File: config.mk
export PLATFORM = ihp-sg13g2
export DESIGN_NAME = hazard_controller
export DESIGN_NICKNAME = d
export VERILOG_FILES = /design/src/rtl/hazard_pkg.sv /design/src/rtl/md_sequencer.sv /design/src/rtl/hazard_controller.sv
export SDC_FILE = /design/constraint.sdc
export NUM_CORES = 1
export LEC_CHECK = 0
export ABC_AREA = 1
export BUFFER_PORTS_ARGS = -buffer_cell sg13g2_buf_1
export CAP_MARGIN = 40
export CORE_MARGIN = 20
export CORE_UTILIZATION = 42
export DETAILED_ROUTE_END_ITERATION = 12
export HOLD_SLACK_MARGIN = 0.15
export PLACE_DENSITY = 0.81
export SLEW_MARGIN = 20
export SYNTH_ARGS = -nofsm -noshare
export SYNTH_HDL_FRONTEND = slang
export SYNTH_HIERARCHICAL = 1
export SYNTH_SLANG_ARGS = --single-unit
File: constraint.sdc
create_clock -name clk -period 3.3 [get_ports clk]
set_input_delay 0.99 -clock clk [delete_from_list [all_inputs] [get_ports clk]]
set_output_delay 0.99 -clock clk [all_outputs]
set_load 0.05 [all_outputs]
File: src/rtl/hazard_pkg.sv
// Shared types and constants for the MIPS pipeline hazard controller.
package hazard_pkg;

    localparam int unsigned REG_AW_DEF = 5;

    localparam logic [1:0] FWD_RF  = 2'b00;
    localparam logic [1:0] FWD_WB  = 2'b01;
    localparam logic [1:0] FWD_MEM = 2'b10;

    typedef enum logic {MD_IDLE, MD_BUSY} md_state_t;

endpackage

File: src/rtl/md_sequencer.sv
// IDLE/BUSY sequencer for the iterative HI/LO multiply/divide unit.
module md_sequencer
    import hazard_pkg::*;
#(
    parameter int unsigned MUL_CYCLES = 4,
    parameter int unsigned DIV_CYCLES = 32,
    parameter int unsigned CNT_W      = 6
) (
    input  logic clk,
    input  logic rst,
    input  logic mdStartE,
    input  logic mdIsDivE,
    output logic mdBusy,
    output logic mdDone
);

    localparam logic [CNT_W-1:0] MUL_LOAD = CNT_W'(MUL_CYCLES);
    localparam logic [CNT_W-1:0] DIV_LOAD = CNT_W'(DIV_CYCLES);
    localparam logic [CNT_W-1:0] CNT_ONE  = CNT_W'(1);

    md_state_t        stateQ, stateD;
    logic [CNT_W-1:0] cntQ, cntD;

    always_ff @(posedge clk or posedge rst) begin
        if (rst) begin
            stateQ <= MD_IDLE;
            cntQ   <= '0;
        end else begin
            stateQ <= stateD;
            cntQ   <= cntD;
        end
    end

    // A start while busy is ignored: the D-stage stall keeps it from happening.
    always_comb begin
        stateD = stateQ;
        cntD   = cntQ;
        unique case (stateQ)
            MD_IDLE: begin
                if (mdStartE) begin
                    stateD = MD_BUSY;
                    cntD   = mdIsDivE ? DIV_LOAD : MUL_LOAD;
                end
            end
            MD_BUSY: begin
                if (cntQ == CNT_ONE) begin
                    stateD = MD_IDLE;
                    cntD   = '0;
                end else begin
                    cntD = cntQ - CNT_ONE;
                end
            end
            default: begin
                stateD = MD_IDLE;
                cntD   = '0;
            end
        endcase
    end

    always_comb begin
        mdBusy = (stateQ == MD_BUSY);
        mdDone = (stateQ == MD_BUSY) && (cntQ == CNT_ONE);
    end

endmodule

File: src/rtl/hazard_controller.sv
// Forwarding selects, stall/flush generation and mult/div sequencing for the
// 5-stage MIPS pipeline.
module hazard_controller
    import hazard_pkg::*;
#(
    parameter int unsigned REG_AW     = REG_AW_DEF,
    parameter int unsigned MUL_CYCLES = 4,
    parameter int unsigned DIV_CYCLES = 32,
    parameter int unsigned CNT_W      = 6
) (
    input  logic              clk,
    input  logic              rst,
    input  logic [REG_AW-1:0] rsD,
    input  logic [REG_AW-1:0] rtD,
    input  logic [REG_AW-1:0] rsE,
    input  logic [REG_AW-1:0] rtE,
    input  logic [REG_AW-1:0] writeRegE,
    input  logic [REG_AW-1:0] writeRegM,
    input  logic [REG_AW-1:0] writeRegW,
    input  logic              regWriteE,
    input  logic              regWriteM,
    input  logic              regWriteW,
    input  logic              memToRegE,
    input  logic              memToRegM,
    input  logic              branchD,
    input  logic              mdReqD,
    input  logic              mdStartE,
    input  logic              mdIsDivE,
    output logic [1:0]        forwardAE,
    output logic [1:0]        forwardBE,
    output logic              forwardAD,
    output logic              forwardBD,
    output logic              stallF,
    output logic              stallD,
    output logic              flushE,
    output logic              mdBusy,
    output logic              mdDone
);

    logic wrE, wrM, wrW, ldM;
    logic lwStall, branchStall, mdStall, stall;

    // Register 0 is hard-wired, so a write to it is never a real producer.
    assign wrE = regWriteE && (writeRegE != '0);
    assign wrM = regWriteM && (writeRegM != '0);
    assign wrW = regWriteW && (writeRegW != '0);
    assign ldM = memToRegM && (writeRegM != '0);

    always_comb begin
        forwardAE = FWD_RF;
        if (wrM && (writeRegM == rsE)) begin
            forwardAE = FWD_MEM;
        end else if (wrW && (writeRegW == rsE)) begin
            forwardAE = FWD_WB;
        end

        forwardBE = FWD_RF;
        if (wrM && (writeRegM == rtE)) begin
            forwardBE = FWD_MEM;
        end else if (wrW && (writeRegW == rtE)) begin
            forwardBE = FWD_WB;
        end
    end

    assign forwardAD = wrM && (writeRegM == rsD);
    assign forwardBD = wrM && (writeRegM == rtD);

    assign lwStall = memToRegE && (writeRegE != '0)
                     && ((writeRegE == rsD) || (writeRegE == rtD));

    assign branchStall = branchD
        && ((wrE && ((writeRegE == rsD) || (writeRegE == rtD)))
            || (ldM && ((writeRegM == rsD) || (writeRegM == rtD))));

    assign mdStall = mdReqD && (mdBusy || mdStartE);

    assign stall  = lwStall | branchStall | mdStall;
    assign stallF = stall;
    assign stallD = stall;
    assign flushE = stall;

    md_sequencer #(
        .MUL_CYCLES (MUL_CYCLES),
        .DIV_CYCLES (DIV_CYCLES),
        .CNT_W      (CNT_W)
    ) u_md_sequencer (
        .clk      (clk),
        .rst      (rst),
        .mdStartE (mdStartE),
        .mdIsDivE (mdIsDivE),
        .mdBusy   (mdBusy),
        .mdDone   (mdDone)
    );

endmodule
# [Word-level counts from Yosys, hierarchy flattened]
# Cells that the tools add are included.
[classes] n_addsub=1 n_eq_ne=10 muxes=11 bitwise=3 reduce_logical=24
[op_table] cell="$eq 5x5->1" n=8
[op_table] cell="$mux 6" n=3
[op_table] cell="$logic_and 1x1->1" n=17
[op_table] cell="$reduce_bool 5->1" n=3
[op_table] cell="$pmux 6 s2" n=1
[op_table] cell="$eq 6x1->1 const B" n=1
[op_table] cell="$sub 6x1->6 const B" n=1
[op_table] cell="$logic_or 1x1->1" n=4
[op_table] cell="$mux 1" n=4
[op_table] cell="$mux 2" n=2
[op_table] cell="$ne 2x2->1 const B" n=1
[op_table] cell="$or 1x1->1" n=2
[op_table] cell="$pmux 1 s2" n=1
[op_table] cell="$not 1->1" n=1
[word_totals] ff_bits=7 out_inout_bits=11 elab_cells=51

# [Depth between registers and ports, before layout]
# Gate-level depths: netlist of run 1.
[logic_depth] depth_word=7 depth_mapped=9 depth_no_buf=8

# [Hierarchy]
# Netlist of run 1, hierarchy kept.
[modules_own_cells] mod="hazard_controller" instances=1 cells_each=103 area_per_inst_um2=1095.9
[modules_own_cells] mod="md_sequencer" instances=1 cells_each=47 area_per_inst_um2=671.3

# [Worst setup path before layout of run 1]
# No wires, ideal clock.
[synth_timing] kind="input port to output port" start="in writeRegM[1]" end="out stallD" arrival_time_ns=1.918 t_required_ns=2.310 slack_ns=0.392 stages=7 path_buffers=1 cell_sequence="inv_8 nand3_1 o21ai_1 nor2b_1 nand2_1 nand3_1 buf_1"
[synth_between] elab_chain_len=7
[synth_rtl] item="from (decl)" line="hazard_controller.sv:18" source="input logic [REG_AW-1:0] writeRegM,"
[synth_rtl] item="$eq 5x5->1 / $reduce_bool 5->1 (equally long branches)" line="hazard_controller.sv:73, hazard_controller.sv:47"
[synth_rtl] item="$logic_or 1x1->1 / $logic_and 1x1->1 (equally long branches)" line="hazard_controller.sv:73, hazard_controller.sv:47"
[synth_rtl] item="$logic_and 1x1->1 *" line="hazard_controller.sv:73" source="|| (ldM && ((writeRegM == rsD) || (writeRegM == rtD))));"
[synth_rtl] item="$logic_or 1x1->1 *" line="hazard_controller.sv:73"
[synth_rtl] item="$logic_and 1x1->1 *" line="hazard_controller.sv:72" source="&& ((wrE && ((writeRegE == rsD) || (writeRegE == rtD)))"
[synth_rtl] item="$or 1x1->1 * (2 in series)" line="hazard_controller.sv:77" source="assign stall = lwStall | branchStall | mdStall;"
[synth_rtl] item="to (decl)" line="hazard_controller.sv:34" source="output logic stallD,"
# Every way passes the cells marked *; elsewhere a longest branch is shown, timed or not.

# [Final worst setup path of run 1]
[layout_timing] start="in writeRegM[1]" end="out forwardBE[0]"
[layout_between] elab_chain_len=4
[layout_rtl] item="$reduce_bool 5->1" line="hazard_controller.sv:45" source="assign wrM = regWriteM && (writeRegM != '0);"
[layout_rtl] item="$logic_and 1x1->1" line="hazard_controller.sv:45"
[layout_rtl] item="$logic_and 1x1->1 *" line="hazard_controller.sv:58" source="if (wrM && (writeRegM == rtE)) begin"
[layout_rtl] item="$mux 2 *" line="hazard_controller.sv:58"
[layout_rtl] item="to (decl)" line="hazard_controller.sv:30" source="output logic [1:0] forwardBE,"
# Marked as above.

==> impl_metrics.py, run 1 <==
metrics = {
    "clock_network": {
        "ctsResizeCount": 0,
        "ctsHoldBuffers": 0,
        "clock_latency_ps": 150,
        "cts_tree": "done",
        "cts_max_path_buffers": 2,
        "postCtsSetupBuffers": 0,
        "cts_sinks": 7,
        "numCtsBuffers": 3,
        "cts.clk_slew.worst_paths_ps": 40,
        "htreeDepth": 1,
        "cts-root-buf": "buf_2",
    },
    "sta": {
        "fin_tns_setup_ps": 0,
        "final_max_slew_viol_count": 0,
        "worst_pin_slew_ps": 266,
        "drv_fanout": 0,
        "fin_crit_ps": 2890,
        "hold_viol": 0,
        "max_slew_margin_pct": 89.4,
        "timing.fmax_ghz": 0.346,
        "period_share_pct": 87.5,
        "rsz0062_at_grt": "false",
        "skew_ps": 0.0901,
        "setup_viol": 0,
    },
    "synth": {
        "ys_ff_latch": 7,
        "synthCells": 150,
        "ys_top_cells_by_area": "dfrbpq_1, xnor2_1, nand2_1",
        "ys_warn_count": 4,
        "syn_avg_cell_area_um2": 11.8,
        "synth_largest_area_cell": "dfrbpq_1",
        "syn_nets": 196,
        "synth_cell_type_count": 21,
        "seq_area_frac_synth_pct": 19.4,
        "synthDominantCellAreaShare_pct": 19.4,
        "synthFlopType": "dfrbpq_1",
        "syn_area_um2": 1770,
    },
    "global_routing": {
        "use_metal3_pct": 8.10,
        "top_usage_layer": "Metal2",
        "grt-ovfl-total": 0,
        "antenna_found_initial": 0,
        "gr-usage-metal2_pct": 17.0,
        "grt_first_pass_wirelength_um": 7160,
        "grt_usage_pct": 5.97,
        "grt_pass1_vias": 1145,
        "metal4_usage_pct": 0,
        "grt_max_degree": 8,
    },
    "setup_path": {
        "worstPathArrival_ps": 1900,
        "cp_common_cell": "buf_1",
        "slowest_delay_ps": 260,
        "crit_family": "buffers and inverters",
        "end_kind": "primary output",
        "path_buf_inv": 3,
        "path_class": "input port to primary output",
        "startpoint_type": "input port",
        "required_ps": 2310,
        "cp_max_fo": 5,
        "crit_chain": "buf_1, inv_8, nand3_1, o21ai_1, nor4_2, nor2_2, buf_1",
        "crit_slowest_cell": "o21ai_1",
        "reg2reg_from": "u_md_sequencer/mdBusy",
        "startpoint": "writeRegM[1]",
    },
    "finish": {
        "fin_nets": 256,
        "fillerInstances": 253,
        "final_cell_mix": "buf_1, nand2_1, xnor2_1",
        "area_growth_pct": 24.4,
        "layout_commonest_cell": "buf_1",
        "n_antenna_cell": 0,
        "fin_util_pct": 56.5,
        "drive_gt1_share_pct": 6.70,
    },
    "floorplan": {
        "tap_cells": 0,
        "rows": 16,
        "core_area_um2": 3890,
        "die_height_um": 105,
        "die_area_um2": 11000,
        "dieWidth_um": 105,
        "initial_core_util_pct": 45.4,
        "pin_count": 57,
    },
    "route": {
        "dr.pass1.iters": 4,
        "routed_wl_um": 4440,
        "drc": 0,
        "initialDrtViolationCount": 35,
        "avgRoutedWirePerCell_um": 21.2,
        "ant_nets": 0,
        "routed_via_density": 5.18,
        "num_vias": 1082,
    },
    "run": {
        "drv_cap": 0,
    },
    "status": {
        "status": "complete, no violations",
    },
    "power": {
        "p_seq_share_pct": 48.4,
        "p_leak_nw": 110,
        "p_sw_uw": 147,
        "clkPwrFrac_pct": 9.2,
        "power_uw": 401,
        "switching_share_pct": 36.8,
        "comb_power_share_pct": 42.3,
        "peakVddDrop_v": 0.00126,
        "cellInternalPower_uw": 253,
        "p_per_area_nw_per_um2": 182,
    },
    "place": {
        "hpwl_um": 4090,
        "place.gp.congestion": 0.606,
        "portBuffers": 56,
    },
    "hold_path": {
        "hp-start": "u_md_sequencer/cntQ[3]",
        "hold_class": "flop to flop",
    },
}
## routing by layer
metal	share of wire [%]	wire (um)
Metal3	37	1660
Metal2	61	2700
Metal4	1.8	82
Metal5	0	0
## synth_stat cells (3+ instances only)
| library cell | instances |
|---|---|
| nor2_2 | 4 |
| nor4_2 | 3 |
| xnor2_1 | 19 |
| dfrbpq_1 | 7 |
| nand4_1 | 3 |
| xor2_1 | 15 |
| nand2_1 | 32 |
| a21oi_1 | 5 |
| inv_1 | 10 |
| o21ai_1 | 9 |
| nor3_1 | 5 |
| nand3_1 | 11 |
| nor2_1 | 16 |
## flip-flops by register name (all words and copies together), names as in the netlist
register and flops:
u_md_sequencer/cntQ 6, u_md_sequencer/mdBusy 1
## cell type report
class                           count  area, um^2  share of cell area, %
Clock buffer                        3        27.2                   1.24
Clock inverter                      1        5.44                  0.248
Inverter                           14         109                   4.95
Multi-Input combinational cell    127        1300                   59.2
Sequential cell                     7         343                   15.6
Timing Repair Buffer               57         414                   18.8
## power by group through the flow
stage	clock (mW)	combinational, mW	sequential, mW
finish	0.0370	0.170	0.194
global route	0.0422	0.191	0.196
CTS	0.0384	0.170	0.194
detailed placement	0	0.169	0.196
global placement	0	0.165	0.193
floorplan	0	0.114	0.196
## cell families after synthesis
group,after synthesis,synth area share (%)
flops,7,19.4
compound gates,14,7.19
buf+inv,16,6.98
xor+xnor,34,27.9
simple gates,79,38.5
## stage by stage
stage	hold slack, ps	area [um^2]	worst slack, ps	cells
global route	317	2200	308	209
global placement	295	2170	434	205
CTS	309	2200	413	209
detailed placement	294	2170	417	205
floorplan	276	1770	392	150
finish	308	2200	412	209
## final timing paths
check / end / slack (ps) / cells past startpoint
hold / removal: u_md_sequencer/cntQ[3] / 310 / 1
setup reg to reg: u_md_sequencer/cntQ[5] / 2470 / 6
setup / recovery: forwardBE[0] / 410 / 7
hold reg to reg: u_md_sequencer/cntQ[3] / 310 / 1
max in group asynchronous: u_md_sequencer/cntQ[4] / 2100 / 2
min in group asynchronous: u_md_sequencer/cntQ[0] / 1180 / 2
## worst reg2reg max path, stage delays in order (launching register included)
cell and delay, ps:
dfrbpq_1 210, buf_1 130, nor2_1 110, inv_1 80
nand2_1 50, a21oi_1 60, nor2_1 70
(Power assumes the default switching activity.)
==> inputs of run 2 (changes only) <==
--- a/config.mk
+++ b/config.mk
@@ -7,13 +7,14 @@
 export LEC_CHECK = 0
 export ABC_AREA = 1
 export BUFFER_PORTS_ARGS = -buffer_cell sg13g2_buf_1
-export CAP_MARGIN = 40
+export CAP_MARGIN = 10
 export CORE_MARGIN = 20
 export CORE_UTILIZATION = 42
 export DETAILED_ROUTE_END_ITERATION = 12
 export HOLD_SLACK_MARGIN = 0.15
 export PLACE_DENSITY = 0.81
-export SLEW_MARGIN = 20
+export RECOVER_POWER = 100
+export SLEW_MARGIN = 5
 export SYNTH_ARGS = -nofsm -noshare
 export SYNTH_HDL_FRONTEND = slang
 export SYNTH_HIERARCHICAL = 1
==> run 2 against run 1 <==
Sequential share of layout area up 0.18 points; final area down 1.2%; count of clock-buffer cells in the layout unchanged; non-clock buffer count unchanged; critical path depth down 2; register-to-register slack about the same; total power down 0.75%; combinational power about the same; utilization down 0.65 points; largest cell class unchanged.
==> impl_metrics.py, run 2 (synthesized netlist as in run 1, its figures left out) <==
metrics = {
    "route": {
        "avgRoutedWirePerCell_um": 21.2,
        "initialDrtViolationCount": 31,
        "ant_nets": 0,
        "num_vias": 1089,
        "routed_wl_um": 4430,
        "dr.pass1.iters": 4,
        "routed_via_density": 5.21,
        "drc": 0,
    },
    "finish": {
        "largest_reg_flops": 6,
        "area_growth_pct": 23.0,
        "n_antenna_cell": 0,
        "fin_util_pct": 55.9,
        "fin_nets": 256,
        "final_cell_mix": "buf_1, nand2_1, xnor2_1",
        "final_area_um2": 2170,
        "drive_gt1_share_pct": 5.26,
        "fillerInstances": 256,
        "layout_commonest_cell": "buf_1",
        "top_register": "u_md_sequencer/cntQ",
    },
    "power": {
        "power_uw": 397,
        "peakVddDrop_v": 0.00126,
        "p_leak_nw": 111,
        "p_per_area_nw_per_um2": 183,
    },
    "floorplan": {
        "pin_count": 57,
        "dieWidth_um": 105,
        "rows": 16,
        "core_area_um2": 3890,
        "die_area_um2": 11000,
        "initial_core_util_pct": 45.4,
        "tap_cells": 0,
        "die_height_um": 105,
    },
    "sta": {
        "skew_ps": 0.151,
        "period_share_pct": 87.3,
        "rsz0062_at_grt": "false",
        "fin_crit_ps": 2880,
        "drv_fanout": 0,
        "timing.fmax_ghz": 0.347,
        "setup_viol": 0,
        "worst_pin_slew_ps": 240,
        "max_slew_margin_pct": 90.4,
        "final_max_slew_viol_count": 0,
        "fin_tns_setup_ps": 0,
        "layout_setup_ws_ps": 418,
        "hold_viol": 0,
    },
    "global_routing": {
        "grt_pass1_vias": 1145,
        "grt_usage_pct": 5.97,
        "grt_max_degree": 8,
        "grt_first_pass_wirelength_um": 7160,
        "antenna_found_initial": 0,
        "grt-ovfl-total": 0,
    },
    "setup_path": {
        "r2r-end": "u_md_sequencer/cntQ[5]",
        "startpoint_type": "input port",
        "required_ps": 2310,
        "cp_max_fo": 5,
        "reg2reg_from": "u_md_sequencer/mdBusy",
        "worstPathArrival_ps": 1890,
        "path_class": "input port to primary output",
        "reg2reg_slack_ps": 2470,
        "r2r_cells": 6,
        "end_kind": "primary output",
    },
    "clock_network": {
        "cts_tree": "done",
        "cts_sinks": 7,
        "ctsHoldBuffers": 0,
        "clock_latency_ps": 150,
        "cts.clk_slew.worst_paths_ps": 40,
        "cts-root-buf": "buf_2",
        "ctsResizeCount": 0,
        "htreeDepth": 1,
        "cts_max_path_buffers": 2,
        "numCtsBuffers": 3,
        "postCtsSetupBuffers": 0,
    },
    "hold_path": {
        "hold_class": "flop to flop",
        "hold_end": "u_md_sequencer/cntQ[3]",
        "hold_depth": 1,
        "hp-start": "u_md_sequencer/cntQ[3]",
    },
    "place": {
        "hpwl_um": 4090,
        "postPlaceCellArea_um2": 2170,
        "place.gp.congestion": 0.606,
        "dp_slack_ps": 417,
        "portBuffers": 56,
    },
    "run": {
        "drv_cap": 0,
    },
    "status": {
        "status": "complete, no violations",
    },
}
[run 2: cell count changes in the layout (fill, tap and decap cells not counted)]
cell and change:
nor2_1 +1, nor2_2 -1, nor4_1 +2, nor4_2 -2
[run 2: per-layer routing]
metal   routed length, um  up-vias  share of wire, %  global-route usage, %
Metal3               1690       10                38                   8.10
Metal5                  0        -                 0                      0
Metal4                 42        0              0.95                      0
Metal2               2700      472                61                   17.0
Metal1                  -      607                 -                      -
[run 2: how the worst max path moves through the flow]
stage / start / endpoint / cells after the start
floorplan: writeRegM[1] / stallD / 7
global placement: writeRegM[1] / forwardBE[0] / 7
detailed placement: writeRegM[1] / forwardBE[0] / 7
CTS: writeRegM[1] / forwardBE[0] / 7
global route: writeRegM[1] / forwardBE[0] / 7
finish: writeRegM[4] / forwardBE[1] / 5
[run 2: where the power goes]
part / internal, mW / switching (mW)
Combinational: 0.0631 / 0.105
Sequential: 0.170 / 0.0226
Clock: 0.0188 / 0.0183
[run 2: final cells by class]
cell class | count | area, um^2 | area share, %
Multi-Input combinational cell | 127 | 1280 | 58.7
Sequential cell | 7 | 343 | 15.8
Inverter | 14 | 109 | 5.01
Timing Repair Buffer | 57 | 414 | 19.0
Clock buffer | 3 | 27.2 | 1.25
Clock inverter | 1 | 5.44 | 0.250
[run 2: critical path, stage by stage]
cell     delay (ps)
buf_1           160
xnor2_1         140
nand3_1         100
nor4_1          220
buf_1           270
[run 2: through the flow]
stage          std cells  hold WS [ps]
2_1_floorplan        150           276
5_1_grt              209           317
4_1_cts              209           309
3_5_place_dp         205           294
3_3_place_gp         205           295
6_report             209           307
==> inputs of run 3 (changes only) <==
--- a/config.mk
+++ b/config.mk
@@ -14,6 +14,7 @@
 export HOLD_SLACK_MARGIN = 0.15
 export PLACE_DENSITY = 0.81
 export RECOVER_POWER = 100
+export REMOVE_ABC_BUFFERS = 1
 export SLEW_MARGIN = 5
 export SYNTH_ARGS = -nofsm -noshare
 export SYNTH_HDL_FRONTEND = slang
==> run 3 against run 2 <==
First-iteration DRC count increased by 35%; sequential cell count unchanged; setup slack got worse by 57 ps; critical path depth unchanged; utilization decreased by 0.33 points; hold slack got worse by 1.4 ps; combinational power about the same; sequential power about the same; total power decreased by 0.55%; final area decreased by 0.58%; count of clock-buffer cells in the layout unchanged.
==> impl_metrics.py, run 3 (synthesized netlist as in run 1, its figures left out) <==
metrics = {
    "clock_network": {
        "cts-root-buf": "buf_2",
        "cts_max_path_buffers": 2,
        "numCtsBuffers": 3,
        "htreeDepth": 1,
        "cts_tree": "done",
        "cts_sinks": 7,
        "ctsResizeCount": 0,
        "postCtsSetupBuffers": 0,
        "cts.clk_slew.worst_paths_ps": 40,
        "clock_latency_ps": 150,
        "ctsHoldBuffers": 0,
    },
    "floorplan": {
        "core_area_um2": 3890,
        "pin_count": 57,
        "die_height_um": 105,
        "initial_core_util_pct": 45.4,
        "dieWidth_um": 105,
        "die_area_um2": 11000,
        "rows": 16,
        "tap_cells": 0,
    },
    "hold_path": {
        "hold_depth": 2,
        "hp-start": "u_md_sequencer/cntQ[5]",
        "hold_end": "u_md_sequencer/cntQ[5]",
        "hold_class": "flop to flop",
    },
    "setup_path": {
        "r2r_cells": 4,
        "reg2reg_from": "u_md_sequencer/mdBusy",
        "startpoint_type": "input port",
        "path_class": "input port to primary output",
        "r2r-end": "u_md_sequencer/mdBusy",
        "required_ps": 2310,
        "reg2reg_slack_ps": 2440,
        "end_kind": "primary output",
        "cp_max_fo": 5,
        "worstPathArrival_ps": 1950,
    },
    "sta": {
        "fin_crit_ps": 2940,
        "fin_tns_setup_ps": 0,
        "timing.fmax_ghz": 0.340,
        "period_share_pct": 89.1,
        "hold_viol": 0,
        "drv_fanout": 0,
        "setup_viol": 0,
        "max_slew_margin_pct": 89.6,
        "worst_pin_slew_ps": 262,
        "final_max_slew_viol_count": 0,
        "skew_ps": 4.54,
        "rsz0062_at_grt": "false",
    },
    "global_routing": {
        "grt_pass1_vias": 1089,
        "grt_max_degree": 8,
        "grt-ovfl-total": 0,
        "antenna_found_initial": 0,
        "grt_usage_pct": 5.73,
        "grt_first_pass_wirelength_um": 6920,
    },
    "finish": {
        "top_register": "u_md_sequencer/cntQ",
        "n_antenna_cell": 0,
        "fin_nets": 256,
        "fillerInstances": 247,
        "area_growth_pct": 22.3,
        "largest_reg_flops": 6,
        "final_cell_mix": "buf_1, nand2_1, xnor2_1",
        "drive_gt1_share_pct": 4.78,
        "layout_commonest_cell": "buf_1",
    },
    "power": {
        "peakVddDrop_v": 0.00133,
        "p_per_area_nw_per_um2": 183,
        "p_leak_nw": 114,
        "power_uw": 395,
    },
    "route": {
        "avgRoutedWirePerCell_um": 20.9,
        "drc": 0,
        "wl_metal2_um": 2610,
        "routed_wl_um": 4380,
        "ant_nets": 0,
        "dr_wl_metal4_um": 51,
        "routed_via_density": 5.14,
        "initialDrtViolationCount": 42,
        "num_vias": 1074,
        "dr.pass1.iters": 4,
        "wl_metal3_um": 1710,
    },
    "run": {
        "drv_cap": 0,
    },
    "place": {
        "place.gp.congestion": 0.595,
        "portBuffers": 56,
        "hpwl_um": 4000,
    },
    "status": {
        "status": "complete, no violations",
    },
}
==> run 3: cell types whose count changed in the layout (fill, tap and decap cells not counted) <==
cell / previous run / this run
nor2_2: 3 / 4
nor4_2: 1 / 0
nor2_1: 17 / 16
inv_1: 11 / 12
nor4_1: 2 / 3
inv_4: 1 / 0
==> run 3: cell type report <==
type	instances	area (um^2)	share of cell area [%]
clock inverters	1	5.44	0.252
flip-flops and latches	7	343	15.9
repair buffers	57	414	19.1
clock buffers	3	27.2	1.26
inverters	14	103	4.79
multi-input cells	127	1270	58.7
==> run 3: worst max path at each step <==
stage,from,endpoint,slack [ps],depth (start not counted)
after floorplan,writeRegM[1],flushE,100,6
after global placement,writeRegM[2],stallD,450,9
after detailed placement,writeRegM[4],forwardBE[0],440,7
final,writeRegM[4],forwardBE[1],360,5
after global routing,writeRegM[0],forwardBE[1],290,6
after CTS,writeRegM[4],forwardBE[0],440,7
==> run 3: worst max-delay path: stages <==
cell and delay (ps):
buf_1 170, xnor2_1 150, nand3_1 120, nor4_1 260
buf_1 270
==> run 3: per-stage QoR <==
step	cell area [um^2]	cells	hold slack (ps)	setup slack [ps]	util, %
floorplan	1750	148	276	95.4	-
global placement	2170	205	289	453	55.7
detailed placement	2170	205	294	439	55.7
CTS	2200	209	307	439	56.5
global route	2160	209	320	286	55.6
finish	2160	209	306	360	55.6
==> run 3: routing by layer <==
layer	GRT usage (%)	share of wire, %	vias to the layer above
Metal1	-	-	603
Metal2	16.0	60	456
Metal3	8.00	39	15
Metal4	0.0904	1.2	0
Metal5	0	0	-
==> run 3: power by group <==
part	internal, mW	switching, mW	total [mW]
Sequential	0.170	0.0223	0.192
Combinational	0.0635	0.103	0.166
Clock	0.0188	0.0178	0.0367
Total	0.252	0.143	0.395
